--- src/rtl/tod_counter_if.sv ---
// Signal bundle for the time-of-day counter: tick/load control, preset values, counts and pulses.
// Alarm signals exist only when TOD_COUNTER_ALARM_EN is defined.
interface tod_counter_if #(
    parameter int SW = 6,
    parameter int MW = 6,
    parameter int HW = 5
) ();
    logic          tick;
    logic          dir;
    logic          load;
    logic [SW-1:0] load_sec;
    logic [MW-1:0] load_min;
    logic [HW-1:0] load_hr;
    logic [SW-1:0] count_sec;
    logic [MW-1:0] count_min;
    logic [HW-1:0] count_hr;
    logic          wrap_sec;
    logic          wrap_min;
    logic          wrap_hr;
    logic          load_err;
`ifdef TOD_COUNTER_ALARM_EN
    logic          alarm_wr;
    logic [SW-1:0] alarm_sec;
    logic [MW-1:0] alarm_min;
    logic [HW-1:0] alarm_hr;
    logic          alarm_hit;

    modport slave (
        input  tick, dir, load, load_sec, load_min, load_hr,
        input  alarm_wr, alarm_sec, alarm_min, alarm_hr,
        output count_sec, count_min, count_hr, wrap_sec, wrap_min, wrap_hr, load_err,
        output alarm_hit
    );
    modport master (
        output tick, dir, load, load_sec, load_min, load_hr,
        output alarm_wr, alarm_sec, alarm_min, alarm_hr,
        input  count_sec, count_min, count_hr, wrap_sec, wrap_min, wrap_hr, load_err,
        input  alarm_hit
    );
`else
    modport slave (
        input  tick, dir, load, load_sec, load_min, load_hr,
        output count_sec, count_min, count_hr, wrap_sec, wrap_min, wrap_hr, load_err
    );
    modport master (
        output tick, dir, load, load_sec, load_min, load_hr,
        input  count_sec, count_min, count_hr, wrap_sec, wrap_min, wrap_hr, load_err
    );
`endif
endinterface

--- src/rtl/tod_counter.sv ---
// Up/down seconds:minutes:hours counter with presettable load and registered wrap pulses.
// Optional alarm comparator enabled by defining TOD_COUNTER_ALARM_EN.
module tod_counter #(
    parameter int SEC_MOD = 60,
    parameter int MIN_MOD = 60,
    parameter int HR_MOD  = 24
) (
    input logic          clk,
    input logic          rst,
    tod_counter_if.slave bus
);
    localparam int SW = ($clog2(SEC_MOD) > 1) ? $clog2(SEC_MOD) : 1;
    localparam int MW = ($clog2(MIN_MOD) > 1) ? $clog2(MIN_MOD) : 1;
    localparam int HW = ($clog2(HR_MOD)  > 1) ? $clog2(HR_MOD)  : 1;

    localparam logic [SW-1:0] SEC_MAX = SW'(SEC_MOD - 1);
    localparam logic [MW-1:0] MIN_MAX = MW'(MIN_MOD - 1);
    localparam logic [HW-1:0] HR_MAX  = HW'(HR_MOD - 1);

    logic [SW-1:0] sec_q, sec_nxt;
    logic [MW-1:0] min_q, min_nxt;
    logic [HW-1:0] hr_q,  hr_nxt;
    logic          sec_end, min_end, hr_end;
    logic          sec_ok, min_ok, hr_ok;
    logic          wrap_sec_q, wrap_min_q, wrap_hr_q, load_err_q;

    // A field is at its end when the next step in the current direction wraps it.
    always_comb begin
        // NOTE: every always_comb output gets a default first so no path can infer a latch.
        sec_nxt = sec_q;
        min_nxt = min_q;
        hr_nxt  = hr_q;
        sec_end = bus.dir ? (sec_q == '0) : (sec_q == SEC_MAX);
        min_end = bus.dir ? (min_q == '0) : (min_q == MIN_MAX);
        hr_end  = bus.dir ? (hr_q  == '0) : (hr_q  == HR_MAX);

        if (sec_end)      sec_nxt = bus.dir ? SEC_MAX : '0;
        else if (bus.dir) sec_nxt = sec_q - SW'(1);
        else              sec_nxt = sec_q + SW'(1);

        if (sec_end) begin
            if (min_end)      min_nxt = bus.dir ? MIN_MAX : '0;
            else if (bus.dir) min_nxt = min_q - MW'(1);
            else              min_nxt = min_q + MW'(1);
        end

        if (sec_end && min_end) begin
            if (hr_end)       hr_nxt = bus.dir ? HR_MAX : '0;
            else if (bus.dir) hr_nxt = hr_q - HW'(1);
            else              hr_nxt = hr_q + HW'(1);
        end

        sec_ok = 32'(bus.load_sec) < SEC_MOD;
        min_ok = 32'(bus.load_min) < MIN_MOD;
        hr_ok  = 32'(bus.load_hr)  < HR_MOD;
    end

    always_ff @(posedge clk) begin
        if (rst) begin
            sec_q      <= '0;
            min_q      <= '0;
            hr_q       <= '0;
            wrap_sec_q <= 1'b0;
            wrap_min_q <= 1'b0;
            wrap_hr_q  <= 1'b0;
            load_err_q <= 1'b0;
        end else begin
            wrap_sec_q <= 1'b0;
            wrap_min_q <= 1'b0;
            wrap_hr_q  <= 1'b0;
            load_err_q <= 1'b0;
            // Load wins over a same-cycle tick; the tick is dropped entirely.
            if (bus.load) begin
                if (sec_ok) sec_q <= bus.load_sec;
                if (min_ok) min_q <= bus.load_min;
                if (hr_ok)  hr_q  <= bus.load_hr;
                load_err_q <= !(sec_ok && min_ok && hr_ok);
            end else if (bus.tick) begin
                sec_q      <= sec_nxt;
                min_q      <= min_nxt;
                hr_q       <= hr_nxt;
                wrap_sec_q <= sec_end;
                wrap_min_q <= sec_end && min_end;
                wrap_hr_q  <= sec_end && min_end && hr_end;
            end
        end
    end

    assign bus.count_sec = sec_q;
    assign bus.count_min = min_q;
    assign bus.count_hr  = hr_q;
    assign bus.wrap_sec  = wrap_sec_q;
    assign bus.wrap_min  = wrap_min_q;
    assign bus.wrap_hr   = wrap_hr_q;
    assign bus.load_err  = load_err_q;

`ifdef TOD_COUNTER_ALARM_EN
    logic [SW-1:0] alarm_sec_q;
    logic [MW-1:0] alarm_min_q;
    logic [HW-1:0] alarm_hr_q;
    logic          armed_q, alarm_hit_q, alarm_match;

    // Compare against the post-tick value so the hit lines up with the displayed count.
    assign alarm_match = (sec_nxt == alarm_sec_q) && (min_nxt == alarm_min_q) &&
                         (hr_nxt == alarm_hr_q);

    always_ff @(posedge clk) begin
        if (rst) begin
            alarm_sec_q <= '0;
            alarm_min_q <= '0;
            alarm_hr_q  <= '0;
            armed_q     <= 1'b0;
            alarm_hit_q <= 1'b0;
        end else begin
            alarm_hit_q <= !bus.load && bus.tick && armed_q && alarm_match;
            if (bus.alarm_wr) begin
                alarm_sec_q <= bus.alarm_sec;
                alarm_min_q <= bus.alarm_min;
                alarm_hr_q  <= bus.alarm_hr;
                armed_q     <= 1'b1;
            end
        end
    end

    assign bus.alarm_hit = alarm_hit_q;
`endif
endmodule

--- src/flat_wrapper.sv ---
// flat-port wrapper written by rule: the top's interface ports become plain ports
module tod_counter_flat 
#(
    parameter int SEC_MOD = 60,
    parameter int MIN_MOD = 60,
    parameter int HR_MOD  = 24
)
  (clk, rst, bus_tick, bus_dir, bus_load, bus_load_sec, bus_load_min, bus_load_hr, bus_count_sec, bus_count_min, bus_count_hr, bus_wrap_sec, bus_wrap_min, bus_wrap_hr, bus_load_err);
  tod_counter_if #(.SW(6), .MW(6), .HW(5)) bus_i ();
  input logic clk;
  input logic rst;
  input wire logic [$bits(bus_i.tick)-1:0] bus_tick;
  input wire logic [$bits(bus_i.dir)-1:0] bus_dir;
  input wire logic [$bits(bus_i.load)-1:0] bus_load;
  input wire logic [$bits(bus_i.load_sec)-1:0] bus_load_sec;
  input wire logic [$bits(bus_i.load_min)-1:0] bus_load_min;
  input wire logic [$bits(bus_i.load_hr)-1:0] bus_load_hr;
  output wire logic [$bits(bus_i.count_sec)-1:0] bus_count_sec;
  output wire logic [$bits(bus_i.count_min)-1:0] bus_count_min;
  output wire logic [$bits(bus_i.count_hr)-1:0] bus_count_hr;
  output wire logic [$bits(bus_i.wrap_sec)-1:0] bus_wrap_sec;
  output wire logic [$bits(bus_i.wrap_min)-1:0] bus_wrap_min;
  output wire logic [$bits(bus_i.wrap_hr)-1:0] bus_wrap_hr;
  output wire logic [$bits(bus_i.load_err)-1:0] bus_load_err;
  assign bus_i.tick = bus_tick;
  assign bus_i.dir = bus_dir;
  assign bus_i.load = bus_load;
  assign bus_i.load_sec = bus_load_sec;
  assign bus_i.load_min = bus_load_min;
  assign bus_i.load_hr = bus_load_hr;
  assign bus_count_sec = bus_i.count_sec;
  assign bus_count_min = bus_i.count_min;
  assign bus_count_hr = bus_i.count_hr;
  assign bus_wrap_sec = bus_i.wrap_sec;
  assign bus_wrap_min = bus_i.wrap_min;
  assign bus_wrap_hr = bus_i.wrap_hr;
  assign bus_load_err = bus_i.load_err;
  tod_counter #(.SEC_MOD(SEC_MOD), .MIN_MOD(MIN_MOD), .HR_MOD(HR_MOD)) u_core (.clk(clk), .rst(rst), .bus(bus_i));
endmodule
--- config.mk ---
export PLATFORM = asap7
export DESIGN_NAME = tod_counter_flat
export DESIGN_NICKNAME = d
export VERILOG_FILES = /design/src/rtl/tod_counter_if.sv /design/src/rtl/tod_counter.sv /design/src/flat_wrapper.sv
export SDC_FILE = /design/constraint.sdc
export NUM_CORES = 1
export LEC_CHECK = 0
export BUFFER_PORTS_ARGS = -buffer_cell BUFx2_ASAP7_75t_R
export CAP_MARGIN = 10
export CORE_MARGIN = 0.75
export CORE_UTILIZATION = 51
export CORNER = BC
export DETAILED_ROUTE_END_ITERATION = 10
export PLACE_DENSITY = 0.79
export SYNTH_ARGS = -nofsm -noshare
export SYNTH_HDL_FRONTEND = slang
export SYNTH_SLANG_ARGS = --single-unit
--- constraint.sdc ---
# times in ps, capacitances in fF
create_clock -name clk -period 255 [get_ports clk]
set_clock_uncertainty 20 [all_clocks]
set_input_delay 63.75 -clock clk [delete_from_list [all_inputs] [get_ports clk]]
set_output_delay 63.75 -clock clk [all_outputs]
set_load 5 [all_outputs]
# == Word level (Yosys, flattened, before mapping) ==
# Index checks and enable logic that the tools add are counted.
# totals
register_bits,21
in_bits,22
elab_cells,62
# op_classes
n_addsub,6
n_lt_le_gt_ge,3
eq_ne,6
mux,22
bitwise_logic,2
reduce_logical,16
# op_table
operator,n
$mux W6,12
$mux W5,7
$add A6 B1 Y6 const B,2
$eq A6 B6 Y1 const B,2
$logic_not A6 Y1,2
$lt A6 B6 Y1 const B,2
$sub A6 B1 Y6 const B,2
$ne A2 B1 Y1 const B,3
$reduce_and A3 Y1,2
$reduce_bool A2 Y1,3
$add A5 B1 Y5 const B,1
$eq A5 B5 Y1 const B,1
$logic_not A5 Y1,1
$lt A5 B5 Y1 const B,1
$sub A5 B1 Y5 const B,1
$logic_and A1 B1 Y1,4
$mux W1,3
$reduce_or A3 Y1,1
$not A1 Y1,2
$reduce_and A2 Y1,1
$reduce_or A2 Y1,1
$logic_not A1 Y1,1

# == Depth between registers and ports, before layout ==
# Gate-level depths: netlist of the first run.
# depth
ltp_word,6
ltp_mapped,8
ltp_nobuf,7

# == Worst setup path before layout of the first run ==
# Ideal clock, no wire load.
# synth_timing
path_kind,reg2reg
from,"register u_core.min_q[0], in the netlist u_core.bus.count_min[0]"
to,"register u_core.min_q[2], in the netlist u_core.bus.count_min[2]"
setup_ps,10.1
arrival_time_ps,230.8
path_slack_ps,-5.9
path_stages_with_launch,8
n_path_buf,0
cell_sequence,DFFHQNx1 INVx1 FAx1 XNOR2x2 XNOR2x2 AND2x2 AO222x2 OA211x2
# synth_via
elab_chain_cells,6
# synth_lines
item,line_no,rtl
"start, declared",tod_counter.sv:21,"logic [MW-1:0] min_q, min_nxt;"
"start signal, assigned",tod_counter.sv:75,if (min_ok) min_q <= bus.load_min;
"start signal, assigned",tod_counter.sv:80,min_q <= min_nxt;
"$add A6 B1 Y6, or another cell as far along",tod_counter.sv:44,else min_nxt = min_q + MW'(1);
$mux W6 / $mux W1 (equally long branches),"tod_counter.sv:43, tod_counter.sv:34",
$mux W6 *,tod_counter.sv:42,if (min_end) min_nxt = bus.dir ? MIN_MAX : '0;
$mux W6 *,tod_counter.sv:41,if (sec_end) begin
$mux W6 *,tod_counter.sv:78,end else if (bus.tick) begin
$mux W6 *,tod_counter.sv:73,if (bus.load) begin
# Every way passes the cells marked *; elsewhere a longest branch is shown, timed or not. The select of a mux whose other input is x is not followed.
# A chain may end at the register's enable or synchronous reset.

# == Worst setup path after layout of the first run ==
# layout_timing
from,"register u_core.sec_q[5], in the netlist u_core.bus.count_sec[5]"
to,"register u_core.min_q[0], in the netlist u_core.bus.count_min[0]"
# layout_via
elab_chain_cells,4
# layout_lines
item,line_no,rtl
"start, declared",tod_counter.sv:20,"logic [SW-1:0] sec_q, sec_nxt;"
"start signal, assigned",tod_counter.sv:74,if (sec_ok) sec_q <= bus.load_sec;
"start signal, assigned",tod_counter.sv:79,sec_q <= sec_nxt;
$eq A6 B6 Y1 / $logic_not A6 Y1 (equally long branches),tod_counter.sv:33,sec_end = bus.dir ? (sec_q == '0) : (sec_q == SEC_MAX);
$mux W1 *,tod_counter.sv:33,
$reduce_bool A2 Y1 (no line) *,n/a,
$reduce_and A3 Y1 (no line) *,n/a,
# Every way passes the cells marked *; elsewhere a longest branch is shown, timed or not.

==> impl_metrics.py, run 1 <==
metrics = {
    "routing": {
        "wl_per_cell_um": 1.71,
        "wl_m3_um": 287,
        "route.m4.wl_um": 59,
        "viasPerCell": 6.96,
        "top_layer_used": "M5",
        "wirelength_um": 580,
        "vias": 2368,
        "wirelength_m2_um": 218,
        "ant_nets": 0,
        "drtIter0Drc": 47,
        "dr.pass1.iters": 4,
        "drc": 0,
    },
    "critical_path": {
        "path_max_fanout": 5,
        "critPathRequiredTime_ps": 261,
        "max_stage_delay_ps": 53,
        "startpoint_type": "flip-flop",
        "ff2ff_path_depth": 6,
        "critPathSlowestCell": "DFFHQNx1",
        "arrival_ps": 230,
        "cp-end-kind": "flip-flop",
        "crit_type": "reg -> reg",
        "crit_chain": "OR4x1 -> OR4x2 -> AO21x2 -> BUFx6f -> AO22x1 -> AOI221x1",
    },
    "clock_network": {
        "cts_setup_buffers": 0,
        "clock_sinks": 21,
        "ctsHoldBuffers": 0,
        "clock_path_buffers": 2,
        "cts_repair_resize_count": 0,
        "clock-root-buffer": "BUFx2",
        "cts_made_buffers": 3,
        "clkTransAtPathRegs_ps": 30,
        "insertion_delay_ps": 36,
        "cts_htree_levels": 1,
        "cts_tree": "done",
    },
    "place": {
        "pre_cts_slack_ps": -6.10,
        "gp_congestion": 0.552,
        "hpwl_um": 462,
        "portBuffers": 42,
    },
    "cells_and_area": {
        "diodes": 0,
        "area_growth_pct": 24.9,
        "fin_nets": 314,
        "drive_above_1_share_pct": 47.6,
    },
    "power": {
        "ir_worst_vdd_mv": 2.97,
        "power_density_nw_per_um2": 13200,
        "p_leak_uw": 0.0216,
    },
    "die": {
        "io_pins": 43,
        "dieHeight_um": 8.76,
        "start_util_pct": 52.9,
        "core_um2": 50.8,
        "fp.dieW_um": 8.76,
        "dieArea_um2": 76.7,
        "num_rows": 26,
    },
    "synth": {
        "synthTopCellsByArea": "DFFHQNx1 (23%), INVx1 (5.4%), XNOR2x2 (4.8%)",
        "synth_cell_types": 40,
        "yosysWarnings": 1,
        "avgSynthCellArea_um2": 0.119,
        "synthTopCellsByCount": "INVx1 (33), DFFHQNx1 (21), AO21x1 (14), OA21x2 (12)",
        "async_flop_share_pct": 0,
        "synthMostInstantiatedCell": "INVx1",
        "synth_top_area_share_pct": 22.8,
        "synthesis.area_um2": 26.9,
        "ys_ff_latch": 21,
        "yosys_most_used_dff": "DFFHQNx1",
        "syn_nets": 251,
        "yosysSeqAreaShare_pct": 22.8,
        "syn_inst": 226,
        "yosysTopAreaCell": "DFFHQNx1",
    },
    "worst_hold_path": {
        "whs_path_depth": 3,
        "hold_path_class": "in -> reg",
    },
    "grt": {
        "grt-ovfl-total": 0,
        "grt_pass1_wl_um": 971,
        "grt_start_max_net_pins": 22,
        "globalRouteTotalUtil_pct": 9.60,
        "grt_pass1_vias": 2290,
    },
    "sta": {
        "final_hold_viol_count": 0,
        "rsz0062_at_grt": "false",
        "drv_slew": 0,
        "max_freq_mhz": 4450,
        "setup_violations": 0,
        "layout_min_cycle_time_ps": 225,
        "worst_slew_pin_slew_ps": 80.9,
        "fin_hold_ws_ps": 32.1,
        "fin_crit_sh_pct": 88.2,
        "fin_ws_ps": 30.2,
        "slew_headroom_pct": 74.7,
    },
    "flow_run": {
        "maxCapViolCount": 0,
    },
    "status": {
        "run_status": "completed",
    },
}
## routing by layer
metal / vias to the layer above / GRT usage (%)
M5: 0 / 2.59
M1: 936 / -
M7: - / 0
M2: 1250 / 21.5
M4: 18 / 1.77
M3: 164 / 20.3
M6: 0 / 0
## registers in the layout (all words and copies together) (netlist names)
register	count
u_core.bus.wrap_hr	1
u_core.bus.count_min	6
u_core.bus.count_sec	6
u_core.bus.load_err	1
u_core.bus.wrap_sec	1
u_core.bus.count_hr	5
u_core.bus.wrap_min	1
## stage by stage
step | power, uW | instances | util, % | setup TNS (ps) | cell area, um^2
after floorplan | 315 | 226 | - | -3.83 | 26.9
after global placement | 361 | 336 | 65.1 | -12.1 | 33.1
after detailed placement | 362 | 336 | 65.1 | -26.7 | 33.1
after CTS | 444 | 340 | 66.0 | 0 | 33.5
after global routing | 457 | 340 | 66.0 | 0 | 33.5
final | 443 | 340 | 66.0 | 0 | 33.5
## final timing paths
check	to	slack, ps	start
worst max-delay path	u_core.bus.count_min[0]	30	u_core.bus.count_sec[5]
worst min-delay path	u_core.bus.count_hr[3]	32	rst
worst max register to register	u_core.bus.count_min[0]	30	u_core.bus.count_sec[5]
worst min register to register	u_core.bus.wrap_hr	33	u_core.bus.count_hr[4]
## cell families (layout without fill, tap and decap cells)
group	Yosys count	in the layout	share of synthesized area, %
AND/OR/NAND/NOR	76	76	27.6
adder cells (fa/ha/maj)	3	3	2.28
XOR/XNOR	9	9	5.37
flip-flops	21	21	22.8
buffers and inverters	49	111	10.5
AO/OA/AOI/OAI	68	68	31.4
## cell type report
type | instances | area (um^2)
repair buffers | 73 | 6.01
flip-flops and latches | 21 | 6.12
inverters | 34 | 1.53
well taps | 52 | 1.52
fillers | 290 | 17.3
clock buffers | 4 | 0.452
multi-input cells | 156 | 17.9
## power by group
part / total (uW) / internal, uW / switching (uW)
combinational: 208 / 104 / 104
clock: 85.1 / 42.7 / 42.4
sequential: 150 / 138 / 11.9
## critical path, delay by kind of cell, from the launching register on
family | cells | cell delay, ps
simple gates | 2 | 68
buf+inv | 1 | 16
flops | 1 | 53
compound gates | 3 | 57
## layout by cell type, fill, tap and decap left out, types with 3 or more instances in the layout
master,n
OA21x2,12
NOR2x1,7
AND4x1,10
INVx2,3
AO21x1,14
BUFx3,27
AO221x1,5
OR3x1,6
OA211x2,10
AOI21x1,4
BUFx6f,4
AO22x1,3
AOI211x1,4
AND4x2,4
AND2x2,8
OAI21x1,4
OR4x1,9
OR2x2,5
AND3x1,11
DFFHQNx1,21
XNOR2x2,8
BUFx2,45
NAND2x1,8
FAx1,3
INVx1,31
Note: power is estimated with default switching activity, not from simulation.
==> run 2, diff against run 1 <==
CTS_BUF_LIST = BUFx16f_ASAP7_75t_R   (was not set)
==> run 2 against run 1 <==
Total power increased by 18%. Combinational power about the same. Hold slack improved by 2.6 ps. Via count about the same. Flip-flop and latch count unchanged. Final area increased by 1.7%. Largest cell class unchanged.
==> impl_metrics.py, run 2 (synthesized netlist as in run 1, its figures left out) <==
metrics = {
    "power": {
        "switchingPower_uw": 169,
        "p_comb_share_pct": 39.9,
        "p_clk_share_pct": 30.9,
        "power_density_nw_per_um2": 15300,
        "ir_worst_vdd_mv": 4.55,
        "p_int_uw": 353,
        "seq_power_share_pct": 29.2,
        "p_sw_share_pct": 32.4,
        "p_leak_uw": 0.0223,
    },
    "sta": {
        "setup_violations": 0,
        "max_freq_mhz": 4400,
        "rsz0062_at_grt": "false",
        "fin_setup_tns_ps": 0,
        "worst_slew_pin_slew_ps": 81.4,
        "fin_hold_ws_ps": 34.7,
        "layout_min_cycle_time_ps": 227,
        "fin_ws_ps": 27.5,
        "slew_headroom_pct": 74.6,
        "drv_slew": 0,
        "fin_crit_sh_pct": 89.2,
        "final_hold_viol_count": 0,
    },
    "worst_hold_path": {
        "whs_path_depth": 2,
        "min_to": "u_core.bus.wrap_hr",
        "hp-start": "u_core.bus.count_hr[4]",
        "hold_path_class": "reg -> reg",
    },
    "cells_and_area": {
        "diodes": 0,
        "utilization_pct": 67.1,
        "area_growth_pct": 27.0,
        "layout_commonest_cell": "BUFx2",
        "fin_nets": 314,
        "layout.cells.non_filler": 340,
        "drive_above_1_share_pct": 47.6,
        "fillers": 285,
        "layout_common_cells": "BUFx2 (42), INVx1 (31), BUFx3 (27), DFFHQNx1 (21), AO21x1 (14)",
    },
    "routing": {
        "wirelength_m2_um": 216,
        "vias": 2369,
        "wl_per_cell_um": 1.73,
        "drtIter0Drc": 34,
        "wl_m3_um": 290,
        "ant_nets": 0,
        "route.m4.wl_um": 63,
        "wirelength_um": 588,
        "drc": 0,
        "dr.pass1.iters": 3,
        "viasPerCell": 6.97,
    },
    "die": {
        "io_pins": 43,
        "num_rows": 26,
        "core_um2": 50.8,
        "start_util_pct": 52.9,
        "fp.dieW_um": 8.76,
        "dieArea_um2": 76.7,
        "dieHeight_um": 8.76,
    },
    "clock_network": {
        "cts_made_buffers": 3,
        "clkTransAtPathRegs_ps": 9,
        "insertion_delay_ps": 29,
        "clock_path_buffers": 2,
        "cts_repair_resize_count": 0,
        "clock_sinks": 21,
        "ctsHoldBuffers": 0,
        "cts_setup_buffers": 0,
        "clock-root-buffer": "BUFx16f",
        "cts_htree_levels": 1,
        "cts_tree": "done",
    },
    "place": {
        "pre_cts_slack_ps": -6.10,
        "dp.cells": 336,
        "hpwl_um": 462,
        "portBuffers": 42,
        "gp_congestion": 0.552,
    },
    "grt": {
        "globalRouteTotalUtil_pct": 9.77,
        "grt-ovfl-total": 0,
        "grt_pass1_wl_um": 978,
        "grt_pass1_vias": 2295,
        "grt_start_max_net_pins": 22,
    },
    "critical_path": {
        "ff2ff_path_depth": 6,
        "crit_type": "in -> reg",
        "cp-end-kind": "flip-flop",
        "critPathRequiredTime_ps": 254,
        "r2r-end": "u_core.bus.count_min[0]",
        "rrSetupSlack_ps": 32,
        "path_max_fanout": 4,
        "arrival_ps": 226,
        "startpoint_type": "primary input",
        "rr_startpoint": "u_core.bus.count_sec[5]",
    },
    "flow_run": {
        "maxCapViolCount": 0,
    },
    "status": {
        "run_status": "completed",
    },
}
==> run 2: cell types whose count changed in the layout (fill, tap and decap cells not counted), sizes merged <==
cell / delta
BUF: -1
INV: +1
==> run 2: per-layer routing <==
metal	global-route usage (%)	vias to the layer above	part of all wire (%)
M1	-	936	-
M2	21.6	1244	37
M3	20.6	168	49
M4	1.77	21	11
M5	3.10	0	3.1
M6	0	0	0
M7	0	-	0
==> run 2: worst max path at each step <==
stage / depth (start not counted) / end / slack (ps) / startpoint
3_3_place_gp: 8 / u_core.bus.count_sec[2] / -4 / bus_dir
4_1_cts: 8 / u_core.bus.count_sec[2] / 29 / bus_dir
5_1_grt: 8 / u_core.bus.count_sec[2] / 24 / bus_dir
3_5_place_dp: 8 / u_core.bus.count_sec[2] / -6 / bus_dir
6_report: 8 / u_core.bus.count_sec[2] / 28 / bus_dir
2_1_floorplan: 7 / u_core.bus.count_min[2] / -4 / u_core.bus.count_min[1]
==> run 2: stage by stage <==
step	instance area (um^2)	power (uW)
after floorplan	26.9	315
after global placement	33.1	361
after detailed placement	33.1	362
after CTS	34.1	522
after global routing	34.1	535
final	34.1	522
==> run 2: power groups by stage <==
stage | Sequential (uW) | Combinational (uW) | Clock [uW]
3_5_place_dp | 155 | 207 | 0
6_report | 152 | 208 | 161
5_1_grt | 153 | 216 | 166
4_1_cts | 152 | 208 | 162
3_3_place_gp | 155 | 206 | 0
2_1_floorplan | 154 | 162 | 0
==> run 2: worst max-delay path, stage by stage <==
cell     delay, ps
BUFx2           17
BUFx6f          17
FAx1            26
XNOR2x2         31
XNOR2x2         20
AND3x1          17
OA211x2         18
OA21x2          15
==> run 2: layout make-up <==
cell class / instances / area (um^2) / area share [%]
inverters: 34 / 1.53 / 4.49
multi-input cells: 156 / 17.9 / 52.5
clock inverters: 1 / 0.0583 / 0.171
repair buffers: 73 / 6.01 / 17.6
well taps: 52 / 1.52 / 4.45
clock buffers: 3 / 0.962 / 2.82
flip-flops and latches: 21 / 6.12 / 18.0
==> run 3, diff against run 2 <==
--- a/constraint.sdc
+++ b/constraint.sdc
@@ -5,2 +5,2 @@
 set_output_delay 63.75 -clock clk [all_outputs]
-set_load 5 [all_outputs]
+set_load 1 [all_outputs]
==> run 3 against run 2 <==
Routed wire length grew 3.6%. Flip-flop and latch count did not move. Clock-buffer cell count did not move. Fmax down 1.4%. Hold slack improved by 2.1 ps. Sequential share of layout area grew 0.15 points. Final cell count decreased by 0.29%. First-iteration DRC count grew 21%. Sequential power hardly changed. Clock power about the same. Register-to-register slack worse by 6 ps. Via count up 1.1%.
==> impl_metrics.py, run 3 (synthesized netlist as in run 1, its figures left out) <==
metrics = {
    "grt": {
        "grt_start_max_net_pins": 22,
        "globalRouteTotalUtil_pct": 9.94,
        "grt-ovfl-total": 0,
        "grt_pass1_vias": 2228,
        "grt_pass1_wl_um": 986,
        "busiest_layer": "M2",
        "use_m3_pct": 21.1,
        "use_m4_pct": 1.99,
        "grtUsagem2_pct": 21.7,
    },
    "flow_run": {
        "maxCapViolCount": 0,
    },
    "clock_network": {
        "insertion_delay_ps": 29,
        "ctsHoldBuffers": 0,
        "cts_tree": "done",
        "cts_htree_levels": 1,
        "cts_repair_resize_count": 0,
        "clock_sinks": 21,
        "clock_path_buffers": 2,
        "clock-root-buffer": "BUFx16f",
        "cts_setup_buffers": 0,
        "cts_made_buffers": 3,
        "clkTransAtPathRegs_ps": 9,
    },
    "routing": {
        "drc": 0,
        "drtIter0Drc": 41,
        "vias": 2395,
        "ant_nets": 0,
        "dr.pass1.iters": 4,
        "wl_per_cell_um": 1.80,
        "wirelength_um": 609,
        "viasPerCell": 7.06,
    },
    "die": {
        "core_um2": 50.8,
        "dieArea_um2": 76.7,
        "start_util_pct": 52.9,
        "io_pins": 43,
        "fp.dieW_um": 8.76,
        "dieHeight_um": 8.76,
        "num_rows": 26,
    },
    "cells_and_area": {
        "register_area_um2": 6.12,
        "fin_nets": 313,
        "layout_common_cells": "BUFx2 (42), INVx1 (32), BUFx3 (29), DFFHQNx1 (21), AO21x1 (14)",
        "area_growth_pct": 26.0,
        "diodes": 0,
        "fillers": 291,
        "final_cell_area_um2": 33.8,
        "multiInputGateArea_um2": 17.9,
        "utilization_pct": 66.6,
        "layout_commonest_cell": "BUFx2",
        "drive_above_1_share_pct": 47.0,
    },
    "sta": {
        "worst_slew_pin_slew_ps": 83.0,
        "rsz0062_at_grt": "false",
        "final_hold_viol_count": 0,
        "setup_violations": 0,
        "max_freq_mhz": 4330,
        "fin_crit_sh_pct": 90.5,
        "layout_min_cycle_time_ps": 231,
        "drv_slew": 0,
        "slew_headroom_pct": 74.1,
    },
    "place": {
        "portBuffers": 42,
        "placed_cell_area_um2": 32.8,
        "gp_congestion": 0.551,
        "hpwl_um": 470,
    },
    "power": {
        "ir_worst_vdd_mv": 4.15,
        "p_leak_uw": 0.0218,
        "power_density_nw_per_um2": 14900,
    },
    "critical_path": {
        "critPathSlowestCell": "OR4x2",
        "path_max_fanout": 7,
        "startpoint_type": "primary input",
        "crit_chain": "BUFx2 -> OR4x1 -> OR4x2 -> AO21x2 -> BUFx3 -> AOI211x1 -> OA21x2",
        "critPathRequiredTime_ps": 254,
        "max_stage_delay_ps": 35,
        "ff2ff_path_depth": 7,
        "arrival_ps": 230,
        "crit_type": "in -> reg",
        "cp-end-kind": "flip-flop",
    },
    "worst_hold_path": {
        "whs_path_depth": 2,
        "hold_path_class": "reg -> reg",
    },
    "status": {
        "run_status": "completed",
    },
}
-- run 3: cell types whose count changed in the layout (fill, tap and decap cells not counted) --
cell,change
INVx1,+1
INVx2,-1
BUFx6f,-3
BUFx3,+2
-- run 3: worst max-delay path: cells and delay by family --
kind	cells	cell delay (ps)
compound gates	3	61
simple gates	2	65
buf+inv	2	37
-- run 3: through the flow --
stage	setup slack (ps)	TNS, ps	power [uW]	instances	hold slack [ps]
2_1_floorplan	2.36	0	299	226	30.0
3_3_place_gp	-4.62	-26.3	344	335	35.3
3_5_place_dp	-7.09	-40.7	345	335	35.6
4_1_cts	26.1	0	505	339	36.7
5_1_grt	21.1	0	518	339	38.2
6_report	24.2	0	505	339	36.8
-- run 3: worst paths after layout --
check / slack, ps / start / endpoint
worst max-delay path: 24 / bus_dir / u_core.bus.wrap_hr
worst min-delay path: 37 / u_core.bus.count_min[0] / u_core.bus.count_min[0]
worst max register to register: 26 / u_core.bus.count_min[1] / u_core.bus.count_min[2]
worst min register to register: 37 / u_core.bus.count_min[0] / u_core.bus.count_min[0]
-- run 3: metal layers --
metal / routed length, um / share of wire [%]
M7: 0 / 0
M6: 0 / 0
M5: 20 / 3.3
M4: 64 / 11
M3: 304 / 50
M2: 219 / 36
-- run 3: final cells by class --
| class | instances | area share (%) |
|---|---|---|
| clock inverter | 1 | 0.172 |
| sequential | 21 | 18.1 |
| clock buffer | 3 | 2.84 |
| tap | 52 | 4.48 |
| timing repair buffer | 72 | 17.0 |
| multi-input combinational | 156 | 52.9 |
| inverter | 34 | 4.48 |
-- run 3: where the power goes --
part,leakage [uW],internal [uW],total [uW],switching [uW]
sequential,0.00339,140,152,11.7
clock,0.00101,109,162,53.0
combinational,0.0174,103,192,88.7
total,0.0218,352,505,153
